### config.mk
export PLATFORM = asap7
export DESIGN_NAME = oam_scan_flat
export DESIGN_NICKNAME = d
export VERILOG_FILES = /design/src/rtl/oam_scan_pkg.sv /design/src/rtl/oam_scan_if.sv /design/src/rtl/oam_sprite_buf.sv /design/src/rtl/oam_scan.sv /design/src/flat_wrapper.sv
export SDC_FILE = /design/constraint.sdc
export NUM_CORES = 1
export LEC_CHECK = 0
export ABC_AREA = 1
export BUFFER_PORTS_ARGS = -buffer_cell BUFx2_ASAP7_75t_R
export CORE_ASPECT_RATIO = 0.75
export CORE_MARGIN = 1.5
export CORE_UTILIZATION = 57
export CORNER = BC
export CTS_CLUSTER_DIAMETER = 40
export DETAILED_ROUTE_END_ITERATION = 16
export PLACE_DENSITY = 0.89
export SYNTH_ARGS = -nofsm -noshare
export SYNTH_HDL_FRONTEND = slang
export SYNTH_SLANG_ARGS = --single-unit
### constraint.sdc
# times in ps, capacitances in fF
create_clock -name clock -period 700 [get_ports clock]
set_clock_uncertainty 20 [all_clocks]
set_input_delay 105 -clock clock [delete_from_list [all_inputs] [get_ports clock]]
set_output_delay 105 -clock clock [all_outputs]
set_load 1 [all_outputs]
### src/rtl/oam_scan_pkg.sv
// oam_scan_pkg: shared OAM constants, scan states and the sprite visibility test
package oam_scan_pkg;
    localparam int OAM_ENTRIES = 40;
    localparam int MAX_SPRITES = 10;
    typedef enum logic [1:0] {SCAN_IDLE, SCAN_RUN, SCAN_DRAIN} scan_state_e;
    // 9-bit compare so ly+16 and y+h never wrap
    function automatic logic sprite_visible(input logic [7:0] ly, input logic [7:0] y, input logic tall);
        logic [8:0] line, top, bot;
        line = {1'b0, ly} + 9'd16;
        top = {1'b0, y};
        bot = top + (tall ? 9'd16 : 9'd8);
        return line >= top && line < bot;
    endfunction
endpackage

### src/rtl/oam_scan_if.sv
// oam_scan_if: control, OAM read port and sprite buffer read port of the sprite search
interface oam_scan_if;
    logic start, obj_tall, dma_active, oam_re, busy, done;
    logic [7:0] ly, oam_addr, oam_data, rd_y, rd_x, rd_tile, rd_attr;
    logic [3:0] sprite_count, rd_idx;
    modport master (
        output start, ly, obj_tall, dma_active, oam_data, rd_idx,
        input oam_addr, oam_re, busy, done, sprite_count, rd_y, rd_x, rd_tile, rd_attr
    );
    modport slave (
        input start, ly, obj_tall, dma_active, oam_data, rd_idx,
        output oam_addr, oam_re, busy, done, sprite_count, rd_y, rd_x, rd_tile, rd_attr
    );
endinterface

### src/rtl/oam_sprite_buf.sv
// oam_sprite_buf: sprite slot register file, byte-lane write port and combinational word read
module oam_sprite_buf
    import oam_scan_pkg::*;
#(
    parameter int DEPTH = MAX_SPRITES
) (
    input  logic        clock,
    input  logic        reset,
    input  logic        we,
    input  logic [3:0]  wr_slot,
    input  logic [1:0]  wr_lane,
    input  logic [7:0]  wr_data,
    input  logic [3:0]  rd_idx,
    output logic [31:0] rd_data
);
    logic [31:0] mem_q [DEPTH];
    logic [31:0] mem_d [DEPTH];
    always_comb begin
        mem_d = mem_q;
        if (we && wr_slot < 4'(DEPTH)) mem_d[wr_slot][wr_lane*8 +: 8] = wr_data;
    end
    always_ff @(posedge clock or posedge reset)
        if (reset) for (int i = 0; i < DEPTH; i++) mem_q[i] <= '0;
        else mem_q <= mem_d;
    assign rd_data = rd_idx < 4'(DEPTH) ? mem_q[rd_idx] : '0;
endmodule

### src/rtl/oam_scan.sv
// oam_scan: per-scanline walk of all OAM entries, keeping the first visible sprites in OAM order
module oam_scan #(
    parameter int MAX_SPRITES = oam_scan_pkg::MAX_SPRITES,
    parameter int OAM_ENTRIES = oam_scan_pkg::OAM_ENTRIES
) (
    input logic clock,
    input logic reset,
    oam_scan_if.slave bus
);
    import oam_scan_pkg::*;
    localparam logic [7:0] LAST = 8'(OAM_ENTRIES*4 - 1);
    localparam logic [3:0] CAP = 4'(MAX_SPRITES);
    scan_state_e state_q, state_d;
    logic [7:0] addr_q, addr_d, cap_addr_q, ly_q, ly_d, byte_c;
    logic [3:0] count_q, count_d;
    logic cap_v_q, cap_v_d, tall_q, tall_d, hit_q, hit_d, done_q, done_d, vis, we;
    logic [1:0] lane;
    logic [31:0] rd_word;
    always_comb begin
        // a byte read while DMA owns OAM is unreliable; 0xFF as Y can never match
        byte_c = bus.dma_active ? 8'hFF : bus.oam_data;
        lane = cap_addr_q[1:0];
        vis = sprite_visible(ly_q, byte_c, tall_q) && count_q < CAP;
        we = cap_v_q && !bus.start && (lane == 2'd0 ? vis : hit_q);
        hit_d = (cap_v_q && lane == 2'd0) ? vis : hit_q;
        cap_v_d = state_q == SCAN_RUN && !bus.start;
        count_d = count_q + 4'(we && lane == 2'd3);
        state_d = state_q;
        addr_d = addr_q;
        ly_d = ly_q;
        tall_d = tall_q;
        done_d = 1'b0;
        if (bus.start) begin
            state_d = SCAN_RUN;
            addr_d = '0;
            count_d = '0;
            ly_d = bus.ly;
            tall_d = bus.obj_tall;
        end else if (state_q == SCAN_RUN) begin
            state_d = addr_q == LAST ? SCAN_DRAIN : SCAN_RUN;
            addr_d = addr_q == LAST ? addr_q : addr_q + 8'd1;
        end else if (state_q == SCAN_DRAIN) begin
            state_d = SCAN_IDLE;
            done_d = 1'b1;
        end
    end
    always_ff @(posedge clock or posedge reset)
        if (reset) begin
            state_q <= SCAN_IDLE;
            addr_q <= '0;
            cap_addr_q <= '0;
            ly_q <= '0;
            count_q <= '0;
            cap_v_q <= 1'b0;
            tall_q <= 1'b0;
            hit_q <= 1'b0;
            done_q <= 1'b0;
        end else begin
            state_q <= state_d;
            addr_q <= addr_d;
            cap_addr_q <= addr_q;
            ly_q <= ly_d;
            count_q <= count_d;
            cap_v_q <= cap_v_d;
            tall_q <= tall_d;
            hit_q <= hit_d;
            done_q <= done_d;
        end
    oam_sprite_buf #(.DEPTH(MAX_SPRITES)) u_buf (
        .clock(clock), .reset(reset), .we(we), .wr_slot(count_q), .wr_lane(lane),
        .wr_data(byte_c), .rd_idx(bus.rd_idx), .rd_data(rd_word)
    );
    assign {bus.rd_attr, bus.rd_tile, bus.rd_x, bus.rd_y} = rd_word;
    assign bus.oam_addr = addr_q;
    assign bus.oam_re = state_q == SCAN_RUN;
    assign bus.busy = state_q != SCAN_IDLE;
    assign bus.done = done_q;
    assign bus.sprite_count = count_q;
endmodule

### src/flat_wrapper.sv
// flat-port wrapper written by rule: the top's interface ports become plain ports
module oam_scan_flat import oam_scan_pkg::*;
#(
    parameter int MAX_SPRITES = oam_scan_pkg::MAX_SPRITES,
    parameter int OAM_ENTRIES = oam_scan_pkg::OAM_ENTRIES
)
  (clock, reset, bus_start, bus_ly, bus_obj_tall, bus_dma_active, bus_oam_data, bus_rd_idx, bus_oam_addr, bus_oam_re, bus_busy, bus_done, bus_sprite_count, bus_rd_y, bus_rd_x, bus_rd_tile, bus_rd_attr);
  oam_scan_if bus_i ();
  input logic clock;
  input logic reset;
  input wire logic [$bits(bus_i.start)-1:0] bus_start;
  input wire logic [$bits(bus_i.ly)-1:0] bus_ly;
  input wire logic [$bits(bus_i.obj_tall)-1:0] bus_obj_tall;
  input wire logic [$bits(bus_i.dma_active)-1:0] bus_dma_active;
  input wire logic [$bits(bus_i.oam_data)-1:0] bus_oam_data;
  input wire logic [$bits(bus_i.rd_idx)-1:0] bus_rd_idx;
  output wire logic [$bits(bus_i.oam_addr)-1:0] bus_oam_addr;
  output wire logic [$bits(bus_i.oam_re)-1:0] bus_oam_re;
  output wire logic [$bits(bus_i.busy)-1:0] bus_busy;
  output wire logic [$bits(bus_i.done)-1:0] bus_done;
  output wire logic [$bits(bus_i.sprite_count)-1:0] bus_sprite_count;
  output wire logic [$bits(bus_i.rd_y)-1:0] bus_rd_y;
  output wire logic [$bits(bus_i.rd_x)-1:0] bus_rd_x;
  output wire logic [$bits(bus_i.rd_tile)-1:0] bus_rd_tile;
  output wire logic [$bits(bus_i.rd_attr)-1:0] bus_rd_attr;
  assign bus_i.start = bus_start;
  assign bus_i.ly = bus_ly;
  assign bus_i.obj_tall = bus_obj_tall;
  assign bus_i.dma_active = bus_dma_active;
  assign bus_i.oam_data = bus_oam_data;
  assign bus_i.rd_idx = bus_rd_idx;
  assign bus_oam_addr = bus_i.oam_addr;
  assign bus_oam_re = bus_i.oam_re;
  assign bus_busy = bus_i.busy;
  assign bus_done = bus_i.done;
  assign bus_sprite_count = bus_i.sprite_count;
  assign bus_rd_y = bus_i.rd_y;
  assign bus_rd_x = bus_i.rd_x;
  assign bus_rd_tile = bus_i.rd_tile;
  assign bus_rd_attr = bus_i.rd_attr;
  oam_scan #(.MAX_SPRITES(MAX_SPRITES), .OAM_ENTRIES(OAM_ENTRIES)) u_core (.clock(clock), .reset(reset), .bus(bus_i));
endmodule
**Yosys cells after proc, flatten, opt, wreduce, memory -nomap -nowiden**

Cells that the tools add are included.

- Flip-flop bits (word level): 348
- Bits of input ports: 25
- Output and inout bits: 47
- Word-level logic and storage cells: 76

- Add/subtract/negate cells: 5
- $lt $le $gt $ge: 7
- Equality and inequality tests: 5
- Shift-type cells: 2
- Mux-type cells: 21
- Bitwise operators: 2
- Reduce and logical (&&, ||, !) cells: 15

Operator list:

| kind | number |
|---|---|
| $bwmux 320 | 1 |
| $bmux 32 s4 | 1 |
| $demux 32 s4 | 1 |
| $mux 32 | 4 |
| $neg 5->34 | 1 |
| $shift 8x34->32 const A | 1 |
| $shiftx 8x34->32 | 1 |
| $mux 8 | 4 |
| $ge 5x5->1 const B | 2 |
| $not 4->5 | 2 |
| $add 8x5->9 const B | 1 |
| $add 8x9->9 | 1 |
| $ge 9x8->1 | 1 |
| $logic_and 1x1->1 | 9 |
| $lt 9x9->1 | 1 |
| $add 8x1->8 const B | 1 |
| $eq 8x8->1 const B | 1 |
| $lt 4x4->1 const B | 2 |
| $mux 2 | 4 |
| $lt 5x1->1 const B | 1 |
| $mux 5 | 1 |
| $add 4x1->4 | 1 |
| $eq 2x2->1 const B | 2 |
| $mux 1 | 4 |
| other kinds (8) | 9 |

**Depth between registers and ports, before layout**

Gate-level depths: netlist of the first run.

- Depth after elaboration: 10
- Mapped depth: 16
- Depth with buffers taken out: 13

**Hierarchy**

From an unflattened synthesis of the first run, not the netlist that was laid out.

- Cells, all modules: 2443
- Area total of the unflattened synthesis: 343.986 um^2

Modules (own cells, without submodules):

| module | instances | cells an instance | area an instance (um^2) |
|---|---|---|---|
| oam_sprite_buf | 1 | 2220 | 315.395 |
| oam_scan | 1 | 223 | 28.591 |

**Worst setup path before layout of the first run**

OpenSTA, ideal clock, no wires.

- Kind: input to output
- Start: in bus_rd_idx[1]
- End: out bus_rd_attr[0]
- Arrival time: 251.3 ps
- Data required time: 575.0 ps
- Path slack: 323.7 ps
- Cell stages on the path: 8
- Cell sequence: BUFx2 -> INVx1 -> BUFx2 -> AO21x1 -> AO21x1 -> AND3x1 -> OR4x1 -> AOI21x1

- Word-level cells in the longest chain between the ends: 5

Ends and longest elaborated chain:

| item | line | source |
|---|---|---|
| from (decl) | flat_wrapper.sv:16 | `input wire logic [$bits(bus_i.rd_idx)-1:0] bus_rd_idx;` |
| $not 4->5 (not written as such) | oam_sprite_buf.sv:25 | `assign rd_data = rd_idx < 4'(DEPTH) ? mem_q[rd_idx] : '0;` |
| $bmux 32 s4 | oam_sprite_buf.sv:25 |  |
| $mux 32 (not written as such) (2 in series) | oam_sprite_buf.sv:25 |  |
| $mux 32 * | oam_sprite_buf.sv:25 |  |
| to (decl) | flat_wrapper.sv:25 | `output wire logic [$bits(bus_i.rd_attr)-1:0] bus_rd_attr;` |

Every way passes the cells marked *; elsewhere a longest branch is shown, timed or not. The select of a mux whose other input is x is not followed.

**Final worst setup path of the first run**

- Start: in bus_rd_idx[0]
- End: out bus_rd_x[3]

- Word-level cells in the longest chain between the ends: 5

Ends and longest elaborated chain:

| item | line | source |
|---|---|---|
| $not 4->5 (not written as such) | oam_sprite_buf.sv:25 |  |
| $bmux 32 s4 | oam_sprite_buf.sv:25 |  |
| $mux 32 (not written as such) (2 in series) | oam_sprite_buf.sv:25 |  |
| $mux 32 * | oam_sprite_buf.sv:25 |  |
| to (decl) | flat_wrapper.sv:23 | `output wire logic [$bits(bus_i.rd_x)-1:0] bus_rd_x;` |

Marked as above.

==> impl_metrics.csv, run 1 <==
group,metric,value,unit
cts,numClockSinks,348,
worst_setup_path,crit_required,575,ps
worst_setup_path,worst_setup_path_end_kind,"output port",
synthesis,synthDistinctLibCells,39,
cts,clk_latency,71,ps
cts,h-tree-depth,1,
sta,maxSlewViolCount,27,
placement,port_buffers,71,
sta,fin_crit,553,ps
outcome,status,"complete, but fails checks",
global_routing,grt-ovfl-total,0,
synthesis,synth_area_per_cell,0.142,um^2
cts,post-cts-setup-buffers,0,
sta,timing.fmax,1810,MHz
sta,setup_viol,0,
floorplan,fp-row-count,72,
routing,postRouteWirelength,6.45,mm
synthesis,synth-seq-cells,348,
layout,antenna_cells,0,
power,seqPwrFrac,44.2,%
synthesis,synth_area,293,um^2
routing,ant_nets,0,
power,p_leak,0.161,uW
placement,place_hpwl,4.17,mm
worst_setup_path,crit_arrival,428,ps
power,p_int,1060,uW
routing,vias,20300,
routing,viasPerCell,7.93,
synthesis,yosysWarnings,1,
cts,cts_root_buf,"BUFx8",
routing,drt_iter0_drc,672,
worst_setup_path,critPathKind,"in2out",
power,peakVddDrop,0.00213,V
outcome,violations,"slew limit",
placement,place.gp.congestion,0.579,
sta,worst_slew_pin_slew,338,ps
floorplan,initial_core_util,57.7,%
placement,place_area,308,um^2
layout,layout_commonest_cell,"AO21x1",
cts,cts_tree,"built",
routing,first_pass_iters,4,
layout,layout_common_cells,"496 x AO21x1, 348 x DFFASRHQNx1, 348 x TIEHIx1",
global_routing,grtUsageTotal,11.6,%
floorplan,core_area,508,um^2
layout,drive_above_1_share,14.5,%
worst_setup_path,crit_path_start_kind,"input pin",
power,power_frac_comb,20.7,%
sta,relSlewSlack,-5.77,%
floorplan,ioPinCount,72,
floorplan,die_w,29.2,um
sta,rsz0062_at_grt,"no",
cts,numCtsBuffers,18,
sta,final.period_utilization,79.1,%
synthesis,synthCells,2068,
layout,design_area,315,um^2
power,swShare,31.6,%
global_routing,grt_pass1_vias,18500,
routing,wire_per_inst,2.52,um
floorplan,dieArea,660,um^2
cts,cts_hold_buf,0,
min_path,min_path_type,"in2async",
layout,synthToLayoutAreaGrowth,7.67,%
cts,clk_pin_slew,22,ps
power,clkPwrFrac,35.1,%
cts,post_cts_resized,0,
sta,hold_violations,0,
job,drv_cap,0,
routing,route.detailed.drc,0,
power,power.density,4910,nW/um^2
global_routing,grt_pass1_wl,10.0,mm
layout,finalNetCount,2396,
sta,setup_tns,0,ps
power,p_sw,490,uW
floorplan,die_h,22.6,um
cts,cts_buffer_depth,3,
synthesis,synth-seq-area-share,45.0,%
global_routing,grt_max_degree,138,
worst_setup_path,path_max_fanout,95,
-- routing by layer --
metal,global-route usage [%],vias up,wire length [um]
M4,3.52,132,1160
M2,28.0,11100,1980
M3,23.8,1978,3200
M5,1.10,4,99
M1,-,7078,-
M6,0,0,7
M7,0,-,0
-- logic make-up after synthesis --
kind of cell | synth area share [%]
adder cells (fa/ha/maj) | 0.0697
AO/OA/AOI/OAI | 23.2
other | 0.0149
flip-flops | 45.0
buffers and inverters | 7.23
XOR/XNOR | 0.552
AND/OR/NAND/NOR | 23.9
-- state kept, by name (all words and copies together) (netlist names) --
signal                   count
u_core.cap_addr_q            2
u_core.u_buf.mem_q         320
u_core.bus.oam_addr          8
u_core.state_q               2
u_core.tall_q                1
u_core.cap_v_q               1
u_core.bus.done              1
u_core.bus.sprite_count      4
u_core.hit_q                 1
u_core.ly_q                  8
-- cell type report --
class / count / area, um^2
Tie cell: 348 / 15.2
Clock inverter: 4 / 0.321
Fill cell: 2350 / 193
Sequential cell: 348 / 132
Timing Repair Buffer: 94 / 7.61
Tap cell: 181 / 5.28
Clock buffer: 26 / 6.95
Multi-Input combinational cell: 1378 / 140
Inverter: 182 / 8.33
-- synth_stat cells --
library cell / instances / share of area [%]
OR4x1: 9 / 0.31
AO221x1: 4 / 0.20
OR2x2: 4 / 0.12
OAI22x1: 9 / 0.45
OR5x1: 1 / 0.040
NAND2x1: 54 / 1.6
INVx1: 166 / 2.5
AND3x1: 64 / 1.9
BUFx2: 132 / 3.3
AO21x1: 496 / 15
DFFASRHQNx1: 348 / 45
OAI21x1: 95 / 3.8
BUFx4f: 7 / 0.28
AO32x1: 15 / 0.60
AND5x1: 1 / 0.040
OA21x2: 54 / 1.9
XOR2x2: 8 / 0.44
FAx1: 1 / 0.070
NOR2x2: 5 / 0.25
AOI211x1: 1 / 0.060
NAND2x2: 82 / 4.1
XNOR2x1: 1 / 0.060
AO22x1: 4 / 0.18
TIEHIx1: 1 / 0.015
BUFx3: 8 / 0.24
OA211x2: 2 / 0.080
AOI21x1: 28 / 1.1
NOR3x1: 2 / 0.11
AOI22x1: 2 / 0.10
NAND3x1: 96 / 5.3
XNOR2x2: 1 / 0.055
INVx3: 2 / 0.050
NOR2x1: 289 / 8.6
AND2x2: 48 / 1.4
AND4x1: 2 / 0.070
BUFx5: 1 / 0.040
INVx2: 14 / 0.28
BUFx6f: 10 / 0.50
BUFx12f: 1 / 0.090
-- worst paths after layout --
check	from	end	slack, ps	cells after the start
setup reg to reg	u_core.ly_q[4]$_DFFE_PP0P_	u_core.u_buf.mem_q[192]$_DFFE_PP0P_	267	11
setup / recovery	bus_rd_idx[0]	bus_rd_x[3]	147	9
max in group asynchronous	reset	u_core.u_buf.mem_q[120]$_DFFE_PP0P_	482	3
hold reg to reg	u_core.bus.oam_addr[1]$_DFFE_PP0P_	u_core.cap_addr_q[1]$_DFF_PP0_	22	1
min in group clock	u_core.bus.oam_addr[1]$_DFFE_PP0P_	u_core.cap_addr_q[1]$_DFF_PP0_	22	1
hold / removal	reset	u_core.u_buf.mem_q[16]$_DFFE_PP0P_	21	2
-- power by group through the flow --
| stage | clock (uW) | sequential (uW) | combinational, uW |
|---|---|---|---|
| global placement | 0 | 698 | 312 |
| finish | 543 | 685 | 321 |
| CTS | 541 | 685 | 317 |
| floorplan | 0 | 703 | 284 |
| global route | 560 | 687 | 334 |
| detailed placement | 0 | 699 | 316 |
-- worst max-delay path: stages --
cell and delay, ps:
BUFx3 24, BUFx3 46, BUFx6f 44, AO21x1 39
AO21x1 16, AND2x2 15, AO21x1 18, OAI22x1 10
BUFx2 18
-- stage by stage --
stage,setup WS (ps),hold slack (ps),std cells,power (uW),util [%]
final,147,21.3,2561,1550,62.1
after global routing,142,19.4,2561,1580,62.1
after CTS,184,20.5,2561,1540,62.1
after detailed placement,184,24.3,2531,1020,60.7
after global placement,183,23.9,2531,1010,60.7
after floorplan,245,22.9,2415,987,-
Note: power is estimated with default switching activity, not from simulation.
==> inputs of run 2 (changes only) <==
==> constraint.sdc (replaced) <==
# times in ps, capacitances in fF
create_clock -name clock -period 490 [get_ports clock]
set_clock_uncertainty 20 [all_clocks]
set_input_delay 73.5 -clock clock [delete_from_list [all_inputs] [get_ports clock]]
set_output_delay 73.5 -clock clock [all_outputs]
set_load 1 [all_outputs]
==> run 2 against run 1 <==
Against the previous run: the flow now finishes without violations; combinational power is 44% higher; non-clock buffer count is 20 higher; worst setup slack worse by 59 ps; sequential power is 43% higher; first-iteration DRC count is 5.8% lower; sequential share of layout area is 0.26 points lower.
==> impl_metrics.csv, run 2 (synthesis gave the netlist of run 1 again) <==
group,metric,value,unit
outcome,status,"finished, final reports clean",
layout,antenna_cells,0,
power,clkPwrFrac,34.9,%
layout,finalNetCount,2416,
routing,wl_m3,3.24,mm
power,seqPwrFrac,44.2,%
global_routing,grt_pass1_wl,9.99,mm
global_routing,grtUsageTotal,11.5,%
worst_setup_path,r2r_start,"u_core.ly_q[4]$_DFFE_PP0P_",
routing,postRouteWirelength,6.44,mm
global_routing,grt_pass1_vias,18500,
cts,h-tree-depth,1,
layout,largest_reg_flops,320,
sta,setup_tns,0,ps
worst_setup_path,rr_endpoint,"u_core.u_buf.mem_q[289]$_DFFE_PP0P_",
routing,route.detailed.drc,0,
min_path,hold_path_end,"u_core.ly_q[2]$_DFFE_PP0P_",
layout,synthToLayoutAreaGrowth,8.34,%
sta,relSlewSlack,7.61,%
placement,place_inst,2541,
floorplan,fp-row-count,72,
cts,clk_pin_slew,15,ps
worst_setup_path,cp.depth,6,
placement,port_buffers,71,
power,p_int,1510,uW
worst_setup_path,cp.buffers_inverters,3,
worst_setup_path,critPathKind,"in2out",
floorplan,die_h,22.6,um
sta,worst_slew_pin_slew,296,ps
global_routing,grt_max_degree,115,
worst_setup_path,critical-path-max-stage-delay,53,ps
layout,utilization,62.5,%
routing,vias,20200,
routing,drt_iter0_drc,633,
routing,wire_per_inst,2.49,um
layout,layout_common_cells,"496 x AO21x1, 348 x DFFASRHQNx1, 348 x TIEHIx1",
power,p_leak,0.162,uW
floorplan,initial_core_util,57.7,%
floorplan,ioPinCount,72,
power,power_frac_comb,20.9,%
worst_setup_path,worst_setup_path_end_kind,"output port",
power,power.density,6970,nW/um^2
min_path,min_path_type,"in2reg",
sta,timing.fmax,2490,MHz
layout,top_register,"u_core.u_buf.mem_q",
power,swShare,31.8,%
worst_setup_path,critical-path-slowest-cell,"INVx1",
power,peakVddDrop,0.00352,V
routing,wl_m2,1.95,mm
routing,viasPerCell,7.83,
sta,setup_viol,0,
routing,wl_m4,1.13,mm
min_path,hold_depth,3,
cts,cts_tree,"built",
sta,maxSlewViolCount,0,
floorplan,core_area,508,um^2
placement,place_hpwl,4.23,mm
sta,hold_violations,0,
floorplan,dieArea,660,um^2
cts,numCtsBuffers,18,
global_routing,grt-ovfl-total,0,
worst_setup_path,cpMostUsedCell,"BUFx2",
job,drv_cap,0,
min_path,holdCritStartpoint,"bus_ly[2]",
worst_setup_path,rr_worst_depth,12,
worst_setup_path,critPathTopFamily,"simple AND/OR/NAND/NOR gates",
layout,drive_above_1_share,15.3,%
layout,layout_commonest_cell,"AO21x1",
placement,place.gp.congestion,0.577,
worst_setup_path,crit_required,397,ps
power,p_sw,705,uW
routing,first_pass_iters,7,
worst_setup_path,crit_chain,"BUFx2 > NOR2x1 > AND2x2 > INVx1 > OAI22x1 > BUFx2",
sta,rsz0062_at_grt,"no",
power,p_total,2210,uW
worst_setup_path,crit_arrival,309,ps
cts,clk_latency,71,ps
worst_setup_path,path_max_fanout,16,
floorplan,die_w,29.2,um
layout,fin_cells,2582,
sta,final.period_utilization,82.1,%
sta,fin_crit,402,ps
cts,numClockSinks,348,
cts,cts_buffer_depth,3,
cts,cts_root_buf,"BUFx8",
layout,fillCellCount,2327,
worst_setup_path,crit_path_start_kind,"input pin",
routing,ant_nets,0,
worst_setup_path,r2r_setup_slack,90,ps
[run 2: changes by cell type in the layout (fill, tap and decap cells not counted), sizes merged]
cell | before | now
BUF | 120 | 140
CKINVDC | 0 | 1
[run 2: metrics by stage]
step,setup WS (ps),area [um^2],hold WS [ps]
final,87.9,317,6.97
after global routing,84.3,317,5.19
after CTS,93.6,317,0.0494
after detailed placement,85.1,309,23.9
after global placement,96.2,309,23.3
after floorplan,66.8,308,22.9
[run 2: layout make-up]
cell class              instances  area, um^2  share of cell area, %
flip-flops and latches        348         132                   41.6
clock buffers                  26        6.84                   2.15
repair buffers                114        9.33                   2.94
tie cells                     348        15.2                   4.79
well taps                     181        5.28                   1.66
inverters                     182        8.33                   2.62
multi-input cells            1378         140                   44.1
clock inverters                 5       0.700                  0.220
[run 2: worst max-delay path by stage]
stage	startpoint	to	slack, ps
floorplan	reset	u_core.bus.done$_DFF_PP0_	67
global placement	bus_rd_idx[1]	bus_rd_y[3]	96
detailed placement	bus_dma_active	u_core.u_buf.mem_q[36]$_DFFE_PP0P_	85
CTS	bus_rd_idx[1]	bus_rd_y[3]	94
global route	bus_rd_idx[1]	bus_rd_y[3]	84
finish	bus_rd_idx[2]	bus_rd_tile[4]	88
[run 2: worst min-delay path, stage by stage]
cell and delay, ps:
BUFx2 10, BUFx2 12, AO21x1 13
[run 2: metal layers]
layer  global-route usage, %  share of wire [%]
M7                         0                  0
M6                         0                  0
M5                      1.25                1.9
M4                      3.39                 18
M3                      24.2                 50
M2                      27.4                 30
[run 2: what timing repair did]
action,CTS,global route
hold endpoints to repair,9,1
resized for setup,0,0
hold buffers,9,1
setup buffers,0,0
setup endpoints to repair,0,0
[run 2: power groups by stage]
| stage | sequential [uW] | combinational [uW] | clock [uW] |
|---|---|---|---|
| after floorplan | 1000 | 405 | 0 |
| after global placement | 995 | 448 | 0 |
| after detailed placement | 997 | 455 | 0 |
| after CTS | 977 | 458 | 771 |
| after global routing | 979 | 482 | 801 |
| final | 978 | 463 | 773 |
==> inputs of run 3 (changes only) <==
--- a/config.mk
+++ b/config.mk
@@ -5,7 +5,7 @@
 export SDC_FILE = /design/constraint.sdc
 export NUM_CORES = 1
 export LEC_CHECK = 0
-export ABC_AREA = 1
+export ABC_AREA = 0
 export BUFFER_PORTS_ARGS = -buffer_cell BUFx2_ASAP7_75t_R
 export CORE_ASPECT_RATIO = 0.75
 export CORE_MARGIN = 1.5
==> constraint.sdc (replaced) <==
# times in ps, capacitances in fF
create_clock -name clock -period 360 [get_ports clock]
set_clock_uncertainty 20 [all_clocks]
set_input_delay 54 -clock clock [delete_from_list [all_inputs] [get_ports clock]]
set_output_delay 54 -clock clock [all_outputs]
set_load 1 [all_outputs]
==> run 3 against run 2 <==
Against the previous run: non-clock buffer count rose by 35; worst hold slack lost 4.7 ps; global-route usage shrank 0.30 points; combinational power rose by 31%; via count decreased by 1.4%; count of clock-buffer cells in the layout decreased by 2; first-iteration DRC count grew 3.9%; total power rose by 36%; critical path type is now reg2reg; die area down 3.4%.
==> impl_metrics.csv, run 3 <==
group,metric,value,unit
layout,fin_cells,2538,
sta,fin_crit,352,ps
worst_setup_path,r2r_start,"u_core.ly_q[5]$_DFFE_PP0P_",
power,peakVddDrop,0.00528,V
cts,h-tree-depth,1,
worst_setup_path,critPathKind,"reg2reg",
routing,viasPerCell,7.85,
layout,top_register,"u_core.u_buf.mem_q",
worst_setup_path,crit_required,400,ps
global_routing,grtUsageTotal,11.2,%
min_path,hold_depth,4,
synthesis,synth_area_per_cell,0.140,um^2
global_routing,grt_pass1_vias,17700,
floorplan,ioPinCount,72,
cts,post_cts_resized,0,
layout,layout_common_cells,"469 x NAND2x1, 348 x DFFASRHQNx1, 348 x TIEHIx1",
cts,cts_tree,"built",
cts,cts_hold_buf,27,
placement,place_inst,2482,
worst_setup_path,crit_arrival,392,ps
placement,pre_cts_slack,-3.88,ps
routing,route.detailed.drc,0,
power,p_sw,888,uW
power,power.density,9820,nW/um^2
synthesis,synthCells,2019,
floorplan,core_area,485,um^2
synthesis,synth_area,282,um^2
job,drv_cap,0,
routing,postRouteWirelength,6.15,mm
routing,wire_per_inst,2.42,um
outcome,status,"finished, final reports clean",
cts,clk_pin_slew,14,ps
layout,utilization,63.4,%
worst_setup_path,r2r_setup_slack,8,ps
floorplan,dieArea,638,um^2
sta,relSlewSlack,42.4,%
sta,maxSlewViolCount,0,
cts,numClockSinks,348,
synthesis,yosysWarnings,1,
min_path,min_path_type,"in2reg",
power,power_frac_comb,20.1,%
synthesis,synth-seq-area-share,46.8,%
min_path,hold_path_end,"u_core.ly_q[4]$_DFFE_PP0P_",
cts,numCtsBuffers,18,
min_path,holdCritStartpoint,"bus_ly[4]",
worst_setup_path,rr_worst_depth,9,
sta,postLayoutSetupSlackWorst,8.12,ps
power,seqPwrFrac,46.9,%
synthesis,yosys-top-cells-count,"469 x NAND2x1, 348 x DFFASRHQNx1, 317 x OA21x2",
cts,clk_latency,71,ps
synthesis,synth_area_leaders,"DFFASRHQNx1 47%, NAND2x1 15%, OA21x2 11%",
worst_setup_path,timing.critical_path.from,"u_core.ly_q[5]$_DFFE_PP0P_",
worst_setup_path,worst_setup_path_end_kind,"flop",
power,p_total,3020,uW
layout,finalNetCount,2380,
cts,post-cts-setup-buffers,0,
placement,place_area,299,um^2
global_routing,grt-ovfl-total,0,
layout,design_area,308,um^2
sta,setup_viol,0,
synthesis,synth_area_leader_cell,"DFFASRHQNx1",
power,swShare,29.4,%
floorplan,fp-row-count,70,
layout,antenna_cells,0,
power,clkPwrFrac,33.0,%
sta,timing.fmax,2840,MHz
cts,cts_buffer_depth,3,
layout,drive_above_1_share,31.8,%
routing,drt_iter0_drc,658,
routing,first_pass_iters,5,
layout,synthToLayoutAreaGrowth,9.14,%
placement,port_buffers,71,
synthesis,synth_ff_type,"DFFASRHQNx1",
worst_setup_path,rr_endpoint,"u_core.u_buf.mem_q[36]$_DFFE_PP0P_",
routing,vias,19900,
floorplan,die_h,22.3,um
synthesis,synth-seq-cells,348,
worst_setup_path,crit_path_start_kind,"flop",
placement,place_hpwl,4.10,mm
global_routing,grt_pass1_wl,9.50,mm
sta,rsz0062_at_grt,"no",
floorplan,initial_core_util,58.1,%
synthesis,synth_top_cell_area_share,46.8,%
synthesis,synth_most_common_cell,"NAND2x1",
power,p_int,2130,uW
sta,worst_slew_pin_slew,184,ps
layout,layout_commonest_cell,"NAND2x1",
power,p_leak,0.169,uW
cts,cts_root_buf,"BUFx8",
routing,ant_nets,0,
worst_setup_path,path_max_fanout,10,
global_routing,grt_max_degree,80,
sta,final.period_utilization,97.7,%
layout,largest_reg_flops,320,
sta,hold_violations,0,
floorplan,die_w,28.7,um
synthesis,async_flop_share,100,%
placement,place.gp.congestion,0.601,
synthesis,synthDistinctLibCells,39,
run 3: changes by cell type in the layout (fill, tap and decap cells not counted), sizes merged, moves of 63 or more:
cell	previous run	this run
AO21	496	58
NAND2	136	470
NAND3	96	0
NOR2	294	26
OA21	54	317
OA211	2	134
OAI21	95	29
OR2	4	67
OR3	0	92
run 3: worst max-delay path by stage:
stage / to / slack (ps) / depth (start not counted)
final: u_core.u_buf.mem_q[36]$_DFFE_PP0P_ / 8 / 9
after detailed placement: u_core.u_buf.mem_q[295]$_DFFE_PP0P_ / -4 / 10
after global routing: u_core.u_buf.mem_q[36]$_DFFE_PP0P_ / 4 / 9
after CTS: u_core.u_buf.mem_q[36]$_DFFE_PP0P_ / 11 / 9
after global placement: u_core.u_buf.mem_q[1]$_DFFE_PP0P_ / 5 / 10
after floorplan: u_core.u_buf.mem_q[32]$_DFFE_PP0P_ / 7 / 13
run 3: area by class of cell:
class | count | area [um^2]
fillers | 2377 | 177
flip-flops and latches | 348 | 132
multi-input cells | 1322 | 129
tie cells | 348 | 15.2
repair buffers | 149 | 12.5
inverters | 167 | 7.44
clock buffers | 24 | 6.39
well taps | 176 | 5.13
clock inverters | 4 | 0.321
run 3: worst max-delay path: stages, from the launching register on:
cell and delay, ps:
DFFASRHQNx1 43, OR3x2 35, INVx1 20, FAx1 23, OA211x2 34, OA211x2 29
OR5x1 32, AO21x1 38, OR3x2 43, OA21x2 22
run 3: cells by family (layout without fill, tap and decap cells):
logic type / Yosys count / count (layout) / synth area share (%)
fa+ha+maj: 2 / 2 / 0.119
buf+inv: 348 / 344 / 7.53
other cells: 1 / 348 / 0.0155
compound gates: 573 / 573 / 21.8
flops: 348 / 348 / 46.8
xor+xnor: 7 / 7 / 0.398
simple gates: 740 / 740 / 23.3
run 3: routing by layer:
layer	up-vias	global-route usage, %	wire length, um
M1	6993	-	-
M4	156	2.92	1100
M3	1861	22.8	3040
M7	-	0	0
M6	0	0	1
M2	10900	27.8	1890
M5	2	1.43	126
run 3: metrics by stage:
| stage | hold WS [ps] | TNS (ps) |
|---|---|---|
| 2_1_floorplan | 16.9 | 0 |
| 3_3_place_gp | 19.6 | 0 |
| 3_5_place_dp | 19.7 | -87.2 |
| 4_1_cts | 0.418 | 0 |
| 5_1_grt | 0.809 | 0 |
| 6_report | 2.24 | 0 |
run 3: power by group through the flow:
stage | clock network, uW | registers [uW] | logic, uW
2_1_floorplan | 0 | 1450 | 513
3_3_place_gp | 0 | 1440 | 582
3_5_place_dp | 0 | 1440 | 591
4_1_cts | 994 | 1420 | 600
5_1_grt | 1030 | 1420 | 632
6_report | 998 | 1420 | 606
